===== src/rtl/serial_subtractor.sv =====
// Bit-serial two's-complement subtractor: diff = a - b, one bit per clock, LSB first.
// Define SERIAL_SUB_OVF_EN to add the signed-overflow output ovf.
module serial_subtractor #(
  parameter int WIDTH = 8
) (
  input  logic             clk,
  input  logic             rst,
  input  logic             start,
  input  logic [WIDTH-1:0] a,
  input  logic [WIDTH-1:0] b,
  output logic             busy,
  output logic             done,
  output logic [WIDTH-1:0] diff,
  output logic             borrow_out
`ifdef SERIAL_SUB_OVF_EN
  ,
  output logic             ovf
`endif
);

  localparam int CW = $clog2(WIDTH);

  typedef enum logic [1:0] {IDLE, RUN, DONE} state_t;

  state_t           state_q, state_d;
  logic [WIDTH-1:0] a_sh_q, a_sh_d;
  logic [WIDTH-1:0] b_sh_q, b_sh_d;
  logic [WIDTH-1:0] d_sh_q, d_sh_d;
  logic [WIDTH-1:0] diff_q, diff_d;
  logic [CW-1:0]    count_q, count_d;
  logic             br_q, br_d;
  logic             borrow_out_q, borrow_out_d;
  logic             bit_d, br_next, last_bit;
`ifdef SERIAL_SUB_OVF_EN
  logic             a_msb_q, a_msb_d;
  logic             b_msb_q, b_msb_d;
  logic             ovf_q, ovf_d;
`endif

  // Full-subtractor cell working on the current LSB of the shifting operands.
  assign bit_d    = a_sh_q[0] ^ b_sh_q[0] ^ br_q;
  assign br_next  = (~a_sh_q[0] & b_sh_q[0]) | (~(a_sh_q[0] ^ b_sh_q[0]) & br_q);
  assign last_bit = (count_q == CW'(WIDTH - 1));

  always_ff @(posedge clk) begin
    if (rst) begin
      state_q      <= IDLE;
      a_sh_q       <= '0;
      b_sh_q       <= '0;
      d_sh_q       <= '0;
      diff_q       <= '0;
      count_q      <= '0;
      br_q         <= 1'b0;
      borrow_out_q <= 1'b0;
`ifdef SERIAL_SUB_OVF_EN
      a_msb_q      <= 1'b0;
      b_msb_q      <= 1'b0;
      ovf_q        <= 1'b0;
`endif
    end else begin
      state_q      <= state_d;
      a_sh_q       <= a_sh_d;
      b_sh_q       <= b_sh_d;
      d_sh_q       <= d_sh_d;
      diff_q       <= diff_d;
      count_q      <= count_d;
      br_q         <= br_d;
      borrow_out_q <= borrow_out_d;
`ifdef SERIAL_SUB_OVF_EN
      a_msb_q      <= a_msb_d;
      b_msb_q      <= b_msb_d;
      ovf_q        <= ovf_d;
`endif
    end
  end

  always_comb begin
    state_d = state_q;
    case (state_q)
      IDLE:    if (start) state_d = RUN;
      RUN:     if (last_bit) state_d = DONE;
      DONE:    state_d = IDLE;
      default: state_d = IDLE;
    endcase
  end

  // Result bits enter at the MSB of d_sh so after WIDTH shifts the first bit sits at bit 0.
  always_comb begin
    a_sh_d       = a_sh_q;
    b_sh_d       = b_sh_q;
    d_sh_d       = d_sh_q;
    diff_d       = diff_q;
    count_d      = count_q;
    br_d         = br_q;
    borrow_out_d = borrow_out_q;
`ifdef SERIAL_SUB_OVF_EN
    a_msb_d      = a_msb_q;
    b_msb_d      = b_msb_q;
    ovf_d        = ovf_q;
`endif
    case (state_q)
      IDLE: begin
        if (start) begin
          a_sh_d  = a;
          b_sh_d  = b;
          d_sh_d  = '0;
          br_d    = 1'b0;
          count_d = '0;
`ifdef SERIAL_SUB_OVF_EN
          a_msb_d = a[WIDTH-1];
          b_msb_d = b[WIDTH-1];
`endif
        end
      end
      RUN: begin
        a_sh_d = a_sh_q >> 1;
        b_sh_d = b_sh_q >> 1;
        d_sh_d = {bit_d, d_sh_q[WIDTH-1:1]};
        br_d   = br_next;
        if (last_bit) begin
          diff_d       = {bit_d, d_sh_q[WIDTH-1:1]};
          borrow_out_d = br_next;
`ifdef SERIAL_SUB_OVF_EN
          ovf_d        = (a_msb_q != b_msb_q) && (bit_d != a_msb_q);
`endif
        end else begin
          count_d = count_q + CW'(1);
        end
      end
      default: ;
    endcase
  end

  always_comb begin
    busy       = (state_q != IDLE);
    done       = (state_q == DONE);
    diff       = diff_q;
    borrow_out = borrow_out_q;
`ifdef SERIAL_SUB_OVF_EN
    ovf        = ovf_q;
`endif
  end

endmodule


===== config.mk =====
export PLATFORM = ihp-sg13g2
export DESIGN_NAME = serial_subtractor
export DESIGN_NICKNAME = d
export VERILOG_FILES = /design/src/rtl/serial_subtractor.sv
export SDC_FILE = /design/constraint.sdc
export NUM_CORES = 1
export LEC_CHECK = 0
export ABC_CLOCK_PERIOD_IN_PS = 1210
export BUFFER_PORTS_ARGS = -buffer_cell sg13g2_buf_1
export CAP_MARGIN = 20
export CORE_ASPECT_RATIO = 1.75
export CORE_MARGIN = 24
export CORE_UTILIZATION = 35
export CTS_CLUSTER_DIAMETER = 150
export CTS_CLUSTER_SIZE = 4
export DETAILED_ROUTE_END_ITERATION = 10
export PLACE_DENSITY_LB_ADDON = 0.3
export SLEW_MARGIN = 10
export SYNTH_ARGS = -nofsm -noshare
export SYNTH_HDL_FRONTEND = slang
export SYNTH_SLANG_ARGS = --single-unit

===== constraint.sdc =====
create_clock -name clk -period 1.21 [get_ports clk]
set_input_delay 0.121 -clock clk [delete_from_list [all_inputs] [get_ports clk]]
set_output_delay 0.121 -clock clk [all_outputs]
set_load 0.05 [all_outputs]

Yosys cells after proc, flatten, opt, wreduce, memory -nomap -nowiden
Cells that the tools add are included.
Operators by class
  $add $sub $neg: 1
  $mul: 0
  divide/modulo/power cells: 0
  $lt $le $gt $ge: 0
  equality and inequality tests: 6
  shift-type cells: 0
  muxes and demuxes: 14
  bitwise gates (word level): 7
  reduce and logical (&&, ||, !) cells: 7
Operators by type and width (count)
  $pmux 8 s2: 3
  $mux 8: 3
  $mux 3: 2
  $ne 2x2->1 const B: 3
  $pmux 3 s2: 1
  $reduce_and 2->1: 3
  $mux 2: 2
  $pmux 2 s2: 1
  $reduce_bool 2->1: 2
  $add 3x1->3 const B: 1
  $eq 3x3->1 const B: 1
  $reduce_and 3->1: 1
  $and 1x1->1: 2
  $eq 2x1->1 const B: 1
  $eq 2x2->1 const B: 1
  $logic_not 2->1: 1
  $not 1->1: 2
  $pmux 1 s2: 1
  $xor 1x1->1: 2
  $mux 1: 1
  $or 1x1->1: 1
Word-level totals
  register bits after elaboration: 39
  bits in latches: 0
  RAM bits: 0
  ROM bits: 0
  output and inout bits: 11
  word-level logic and storage cells: 43
  memories kept: 0

Depth between registers and ports, before layout
Gate-level depths: netlist of run 1.
  word-level depth: 5
  gate-level depth with buffers: 7

Least setup slack after synthesis of run 1
Ideal clock, no wire load.
  path kind: register to register
  start: reg state_q[0]
  end: reg count_q[0]
  library setup time: 0.138 ns
  arrival: 0.814 ns
  path slack: 0.257 ns
  stages on the path, launching flop included: 6
  cell sequence: dfrbpq_1 nor2b_2 buf_8 nand4_1 buf_4 a221oi_1
Between the ends
  word-level cells in the longest chain between the ends: 3
Ends and longest elaborated chain
  start, declared: RTL line 25  | state_t state_q, state_d;
  start signal, assigned: RTL line 61  | state_q <= state_d;
  $eq 2x1->1 / $logic_not 2->1 (equally long branches): RTL line 101  | case (state_q)
  $ne 2x2->1 (no line) / $reduce_bool 2->1 (equally long branches)
  $reduce_and 3->1 (no line)
  end signal, assigned: RTL line 66  | count_q <= count_d;
  end, declared: RTL line 30  | logic [CW-1:0] count_q, count_d;
Parallel ways exist; a longest one is shown, timed or not.
A chain may end at the register's enable or synchronous reset.

Final worst setup path of run 1
  start: reg state_q[1]
  end: out done
Between the ends
  word-level cells in the longest chain between the ends: 1
Ends and longest elaborated chain
  $eq 2x2->1: RTL line 136  | done = (state_q == DONE);
  end, declared: RTL line 12  | output logic done,
No other way between the ends.

==> results.tsv, run 1 <==
metric	value	unit
fmax	904	MHz
max_stage_delay	0.19	ns
io_pins	30	
root_buffer	buf_4	
worst_r2r_startpoint	state_q[0]	
syn_inst	190	
cts_tree	done	
layout-drive-gt1-share	8.86	%
io_buffers	29	
grt_max_degree	9	
vdd_drop_max	4.15	mV
die_h	178	um
worst_r2r_endpoint	b_sh_q[4]	
slew_violations	0	
finalPower	0.00252	W
gp_congestion	0.465	
grt_pass1_vias	1464	
worstMarginPinSlew	0.223	ns
syn2layout_area_growth	17.4	%
grt-ovfl-total	0	
synth_seq_cells	38	
antenna_found_initial	0	
initial_core_util	36.4	%
power_density	639	nW/um2
drv_fanout	0	
hold_class	input port to register	
routed-wl-metal4	35	um
ctsHoldBuffers	0	
synth_cell_type_count	24	
metal2_length	3330	um
maxUsedRoutingLayer	Metal4	
nNetsFinal	290	
critPathCapture	done	
critPathMaxFanout	6	
dr.pass1.iters	4	
cts_sinks	38	
via_per_inst	5.11	
hold_violations	0	
ff2ff_setup_slack	0.11	ns
detail_route.wl_per_cell	20.5	um
worst_ep_arrival_time	0.98	ns
die_x	122	um
startpoint	state_q[1]	
antennaDiodeCount	0	
grt_usage	3.90	%
wirelength	5550	um
drv_cap	0	
p_leak	335	nW
clk_path_buf_depth	2	
start_kind	register	
final_common_cell	nor2_1	
core-area	9220	um2
outcome	finished, final reports clean	
vias	1385	
hpwlAfterDp	4410	um
worst-setup-path-type	register to primary output	
metal3_length	2190	um
num_rows	33	
drt_iter0_drc	107	
ant_nets	0	
whs	0.103	ns
crit_slowest_cell	dfrbpq_1	
drcViolationCount	0	
cp.required	1.09	ns
yosysWarnings	1	
most-common-layout-cells	44 x nor2_1, 38 x dfrbpq_1, 38 x tiehi	
timing.final.crit_share	91.4	%
finalSetupViolCount	0	
htree_levels	3	
cts_buffers	9	
insertion_delay	0.23	ns
fin_util	42.8	%
syn_area	3360	um2
reg2regPathDepth	6	
crit_top_cell	buf_1	
rsz0062_at_grt	false	
die-area	21700	um2
clkTransAtPathRegs	0.04	ns
ys_seq_area_share	55.4	%
fin_skew	0.00493	ns
min_period	1.11	ns
slew_headroom	91.1	%
cp-end-kind	primary output	
cp_cell_sequence	buf_1 > buf_1 > nor2b_1 > buf_2	
taps	0	
fin_setup_tns	0	ns
grt_pass1_wl	9010	um
syn_area_per_cell	17.7	um2
## registers in the layout, summed over array words and instances, names as in the netlist
signal	flops
d_sh_q	7
br_q	1
borrow_out	1
b_sh_q	8
a_sh_q	8
count_q	3
state_q	2
diff	8
## Yosys cell counts
master	instances	area, um2
a21oi_1	10	90.7
a221oi_1	1	14.5
a22oi_1	10	108
buf_1	5	36.3
buf_16	1	45.4
buf_2	2	18.1
buf_4	4	58.1
buf_8	1	23.6
dfrbpq_1	38	1860
inv_1	3	16.3
mux2_1	14	254
nand2_1	20	145
nand2b_2	1	14.5
nand4_1	1	10.9
nor2_1	44	319
nor2_2	1	10.9
nor2b_1	5	45.4
nor2b_2	1	12.7
nor3_1	17	154
nor3_2	1	16.3
o21ai_1	5	45.4
or2_2	2	21.8
tiehi	1	7.26
xnor2_1	2	29.0
## timing repair
action	in CTS	in global routing
endpoints found under the setup margin	0	2
hold endpoints to repair	0	0
gates resized for setup	0	2
setup buffers	0	0
## critical path, delay by kind of cell (launching register included)
| family | cells | cell delay [ns] |
|---|---|---|
| buf+inv | 3 | 0.44 |
| flops | 1 | 0.19 |
| simple gates | 1 | 0.13 |
## how the worst min path moves through the flow
stage	start	to	slack, ns	cells after the start
after floorplan	d_sh_q[1]	diff[0]	0.27	2
after global placement	diff[2]	diff[2]	0.28	2
after detailed placement	diff[2]	diff[2]	0.29	2
after CTS	rst	b_sh_q[6]	0.09	2
after global routing	rst	b_sh_q[5]	0.09	2
final	rst	b_sh_q[6]	0.10	2
## metrics by stage
stage | std cells | worst slack, ns | instance area [um2]
after global routing | 271 | 0.00918 | 3940
after detailed placement | 260 | 0.119 | 3800
after CTS | 271 | 0.0236 | 3940
after floorplan | 227 | 0.257 | 3630
final | 271 | 0.104 | 3940
after global placement | 260 | 0.166 | 3800
## power by group
group	total, W	internal (W)	switching, W
Combinational	0.000185	0.0000845	0.000101
Sequential	0.00178	0.00176	0.0000222
Clock	0.000554	0.000277	0.000277
Total	0.00252	0.00212	0.000400
## logic make-up after synthesis
kind of cell | share of synthesized area, %
DFF | 55.4
other | 0.216
AOI/OAI and AO/OA | 7.71
buffers and inverters | 5.89
xor gates and xnor gates | 0.864
muxes | 7.56
and+or+nand+nor | 22.4
## layout make-up
cell class | instances | area [um2]
fillers | 607 | 5280
flip-flops and latches | 38 | 1860
multi-input cells | 135 | 1290
repair buffers | 46 | 356
tie cells | 38 | 276
clock buffers | 9 | 131
inverters | 3 | 16.3
clock inverters | 2 | 10.9
## metal layers
layer | track usage [%] | vias to the layer above
Metal1 | - | 792
Metal2 | 10.5 | 584
Metal3 | 5.64 | 9
Metal4 | 0 | 0
Metal5 | 0 | -
(Power assumes the default switching activity.)
==> run 2: changes to the inputs <==
--- a/config.mk
+++ b/config.mk
@@ -5,6 +5,7 @@
 export SDC_FILE = /design/constraint.sdc
 export NUM_CORES = 1
 export LEC_CHECK = 0
+export ABC_AREA = 1
 export ABC_CLOCK_PERIOD_IN_PS = 1210
 export BUFFER_PORTS_ARGS = -buffer_cell sg13g2_buf_1
 export CAP_MARGIN = 20
@@ -15,6 +16,7 @@
 export CTS_CLUSTER_SIZE = 4
 export DETAILED_ROUTE_END_ITERATION = 10
 export PLACE_DENSITY_LB_ADDON = 0.3
+export SKIP_LAST_GASP = 1
 export SLEW_MARGIN = 10
 export SYNTH_ARGS = -nofsm -noshare
 export SYNTH_HDL_FRONTEND = slang
==> run 2 against run 1 <==
Combinational power decreased by 11%. Worst setup slack gained 0.093 ns. Maximum frequency grew 9.1%. Synthesized area decreased by 5.2%. Critical path type is now register to register. Routed wire length shrank 2.6%. Flip-flop and latch count is the same. Via count is 0.29% lower. Register-to-register slack better by 0.09 ns. Critical path depth up 2. Clock skew is 0.0023 ns lower. Die area shrank 3.5%. Sequential power barely moved.
==> results.tsv, run 2 <==
metric	value	unit
clkTransAtPathRegs	0.04	ns
critPathMaxFanout	8	
hold_class	input port to register	
crit_slowest_cell	dfrbpq_1	
yosys.area_share.simple	13.2	%
grt_usage	3.99	%
hpwlAfterDp	4260	um
regArea	1860	um2
dp_cells	268	
yosysWarnings	1	
drt_iter0_drc	60	
vdd_drop_max	3.85	mV
metal2_length	3200	um
dr.pass1.iters	4	
hold_violations	0	
grt_pass1_wl	8970	um
synth_top_area_share	58.5	%
final-instance-count-excl-fill	279	
metal3_length	2180	um
nNetsFinal	298	
synth_top_area_cell	dfrbpq_1	
p_leak	315	nW
synth_top_flop_cell	dfrbpq_1	
routed-wl-metal4	21	um
num_rows	32	
most-common-layout-cells	46 x buf_1, 42 x a21oi_1, 38 x dfrbpq_1, 38 x tiehi, 24 x o21ai_1	
min_period	1.01	ns
detail_route.wl_per_cell	19.4	um
power_density	647	nW/um2
synth_xor_area_share	0	%
fin_skew	0.00267	ns
vias	1381	
fmax	987	MHz
layout-drive-gt1-share	5.38	%
outcome	finished, final reports clean	
yosys-top-cells-area	dfrbpq_1 58%, a21oi_1 12%, o21ai_1 6.8%, nor2_1 4.6%, nor2b_1 4.0%	
cp-end-kind	register	
antennaDiodeCount	0	
syn_area	3180	um2
wirelength	5410	um
finalSetupViolCount	0	
cts_sinks	38	
drcViolationCount	0	
cts_resized	0	
max_stage_delay	0.21	ns
slew_violations	0	
cts_setup_buffers	0	
antenna_found_initial	0	
die-area	20900	um2
ant_nets	0	
core-area	8710	um2
worst-setup-path-type	register to register	
syn_inst	195	
initial_core_util	36.6	%
synth_seq_cells	38	
synth_cell_type_count	19	
yosys-top-cells-count	42 x a21oi_1, 38 x dfrbpq_1, 24 x o21ai_1, 20 x nor2_1, 16 x inv_1	
gp_congestion	0.507	
placed_area	3710	um2
cts_buffers	9	
io_pins	30	
clk_path_buf_depth	2	
ctsHoldBuffers	0	
fin_util	44.2	%
drv_fanout	0	
fillers	547	
syn2layout_area_growth	20.8	%
slew_headroom	90.8	%
die_x	120	um
htree_levels	3	
stdcell_area	3850	um2
cp_cell_sequence	nand2_1 > nor2_1 > nand2_2 > buf_1 > o21ai_1 > a21oi_1	
grt_max_degree	9	
cp.required	1.31	ns
synthMuxAreaShare	0	%
grt-ovfl-total	0	
worst_ep_arrival_time	1.11	ns
grt_pass1_vias	1459	
finalPower	0.00249	W
yosysMostFrequentCell	a21oi_1	
syn_area_per_cell	16.3	um2
insertion_delay	0.22	ns
taps	0	
rsz0062_at_grt	false	
cts_tree	done	
multi_input_area	1120	um2
ys_seq_area_share	58.5	%
die_h	174	um
synth_comb_area_leader	compound AO/OA/AOI/OAI gates	
synth_compound_area_share	22.0	%
root_buffer	buf_4	
final_common_cell	buf_1	
via_per_inst	4.95	
worstMarginPinSlew	0.231	ns
fin_setup_tns	0	ns
drv_cap	0	
start_kind	register	
timing.final.crit_share	83.8	%
io_buffers	29	
[run 2: cell count changes after synthesis, moves of 13 or more]
cell	before	now
mux2_1	14	0
inv_1	3	16
nor2_1	44	20
a21oi_1	10	42
nor3_1	17	2
o21ai_1	5	24
[run 2: logic make-up (layout without fill, tap and decap cells)]
logic type / after synthesis / in the layout
DFF: 38 / 38
other: 1 / 38
AOI/OAI and AO/OA: 75 / 75
and+or+nand+nor: 52 / 52
buffers and inverters: 29 / 76
[run 2: power breakdown]
| part | switching, W | internal, W |
|---|---|---|
| clock network | 0.000274 | 0.000277 |
| registers | 0.0000186 | 0.00176 |
| logic | 0.000103 | 0.0000623 |
| total | 0.000396 | 0.00209 |
[run 2: layer usage]
layer	global-route usage, %	share of wire [%]
Metal2	10.6	59
Metal3	5.84	40
Metal4	0	0.39
Metal5	0	0
[run 2: path summary, 6_finish.rpt]
check / slack, ns / startpoint / depth (start not counted) / end
setup / recovery: 0.20 / count_q[0] / 6 / diff[3]
hold / removal: 0.09 / a[7] / 3 / a_sh_q[7]
setup reg to reg: 0.20 / count_q[0] / 6 / diff[3]
hold reg to reg: 0.28 / diff[0] / 2 / diff[0]
[run 2: cell type report]
class | count | share of cell area, %
flip-flops and latches | 38 | 48.4
multi-input cells | 127 | 29.1
repair buffers | 47 | 8.92
tie cells | 38 | 7.17
clock buffers | 9 | 3.40
inverters | 18 | 2.74
clock inverters | 2 | 0.283
[run 2: worst max-delay path, delay by kind of cell (launching register included)]
kind                   cells  cell delay (ns)
buffers and inverters      1             0.17
AND/OR/NAND/NOR            3             0.34
AO/OA/AOI/OAI              2             0.17
flip-flops                 1             0.21
[run 2: stage by stage]
| step | worst slack, ns | hold WS (ns) |
|---|---|---|
| after floorplan | 0.300 | 0.257 |
| after global placement | 0.215 | 0.277 |
| after detailed placement | 0.195 | 0.279 |
| after CTS | 0.188 | 0.0798 |
| after global routing | 0.0390 | 0.0751 |
| final | 0.197 | 0.0944 |
==> run 3: changes to the inputs <==
--- a/config.mk
+++ b/config.mk
@@ -6,7 +6,7 @@
 export NUM_CORES = 1
 export LEC_CHECK = 0
 export ABC_AREA = 1
-export ABC_CLOCK_PERIOD_IN_PS = 1210
+export ABC_CLOCK_PERIOD_IN_PS = 950
 export BUFFER_PORTS_ARGS = -buffer_cell sg13g2_buf_1
 export CAP_MARGIN = 20
 export CORE_ASPECT_RATIO = 1.75
==> constraint.sdc (replaced) <==
create_clock -name clk -period 0.95 [get_ports clk]
set_input_delay 0.095 -clock clk [delete_from_list [all_inputs] [get_ports clk]]
set_output_delay 0.095 -clock clk [all_outputs]
set_load 0.05 [all_outputs]
==> run 3 against run 2 <==
Combinational power grew 42%. First-iteration DRC count grew 18%. Die area is the same. Via count grew 2.6%.
==> results.tsv, run 3 (synthesis results as in run 2) <==
metric	value	unit
slew_violations	0	
final-instance-count-excl-fill	287	
die-area	20900	um2
outcome	finished, final reports clean	
nNetsFinal	306	
grt_pass1_wl	8760	um
worst-setup-path-type	register to register	
drcViolationCount	0	
finalSetupViolCount	0	
cpLargestDelayFamily	buffers and inverters	
taps	0	
grt_max_degree	9	
drt_iter0_drc	71	
max_stage_delay	0.19	ns
root_buffer	buf_4	
detail_route.wl_per_cell	18.9	um
dr.pass1.iters	4	
vias	1417	
gp_congestion	0.507	
die_x	120	um
critPathMaxFanout	8	
dp_slack	0.0143	ns
insertion_delay	0.23	ns
ctsHoldBuffers	0	
worstMarginPinSlew	0.231	ns
vdd_drop_max	4.90	mV
cp.required	1.05	ns
hpwlAfterDp	4330	um
worst_ep_arrival_time	0.99	ns
num_rows	32	
htree_levels	3	
core-area	8710	um2
grt_pass1_vias	1497	
cts_sinks	38	
metal2_length	3190	um
antenna_found_initial	0	
syn2layout_area_growth	24.8	%
crit_slowest_cell	dfrbpq_1	
cp_cell_sequence	inv_2 > nand2_2 > buf_4 > inv_4 > buf_2 > o21ai_1 > nand2b_1 > a21oi_1	
dp_cells	273	
placed_area	3790	um2
metal4_usage	0	%
metal3_length	2190	um
min_period	0.890	ns
cts_buffers	9	
p_leak	304	nW
clk_path_buf_depth	2	
initial_core_util	36.6	%
drv_cap	0	
grt_usage	3.93	%
crit_buf_inv	4	
grt_use_metal3	5.72	%
final_common_cell	a21oi_1	
rsz0062_at_grt	true	
fin_skew	0.00264	ns
layout-drive-gt1-share	10.1	%
timing.final.crit_share	93.7	%
clkTransAtPathRegs	0.04	ns
use_metal2	10.4	%
die_h	174	um
regArea	1860	um2
antennaDiodeCount	0	
ant_nets	0	
hold_class	input port to register	
finalWorstSetupSlack	0.0595	ns
stdcell_area	3980	um2
drv_fanout	0	
slew_headroom	90.8	%
via_per_inst	4.94	
power_density	804	nW/um2
io_buffers	29	
grt-ovfl-total	0	
multi_input_area	1120	um2
hold_violations	0	
cp-end-kind	register	
start_kind	register	
most-common-layout-cells	42 x a21oi_1, 41 x buf_1, 38 x dfrbpq_1, 38 x tiehi, 24 x o21ai_1	
grt.busiest_layer	Metal2	
io_pins	30	
cts_tree	done	
fmax	1120	MHz
finalPower	0.00320	W
routed-wl-metal4	26	um
wirelength	5410	um
fillers	562	
-- run 3: what timing repair did --
| action | 4_1_cts | 5_1_grt |
|---|---|---|
| gates resized for setup | 0 | 7 |
| setup buffers | 0 | 3 |
| hold endpoints to repair | 0 | 0 |
| setup endpoints to repair | 0 | 20 |
-- run 3: final timing paths --
check,end,depth (start not counted),start,slack [ns]
min,b_sh_q[7],2,rst,0.06
max,count_q[1],8,state_q[1],0.06
max reg2reg,count_q[1],8,state_q[1],0.06
min reg2reg,diff[5],2,diff[5],0.28
-- run 3: per-layer routing --
layer / vias to the layer above / part of all wire, %
Metal3: 10 / 41
Metal5: - / 0
Metal1: 834 / -
Metal4: 0 / 0.48
Metal2: 573 / 59
-- run 3: where the power goes --
part | internal (W) | switching (W)
registers | 0.00224 | 0.0000255
clock network | 0.000353 | 0.000349
logic | 0.0000988 | 0.000136
total | 0.00269 | 0.000510
-- run 3: layout make-up --
type / count / area share [%]
sequential: 38 / 46.8
clock inverter: 2 / 0.274
multi-input combinational: 127 / 28.2
timing repair buffer: 55 / 11.8
clock buffer: 9 / 3.29
inverter: 18 / 2.69
tie: 38 / 6.94
-- run 3: per-stage QoR --
stage	hold WS [ns]	util, %	setup TNS (ns)
detailed placement	0.278	43.5	0
floorplan	0.231	-	0
CTS	0.0506	45.1	0
finish	0.0628	45.6	0
global placement	0.275	43.5	0
global route	0.0443	45.6	-0.0239
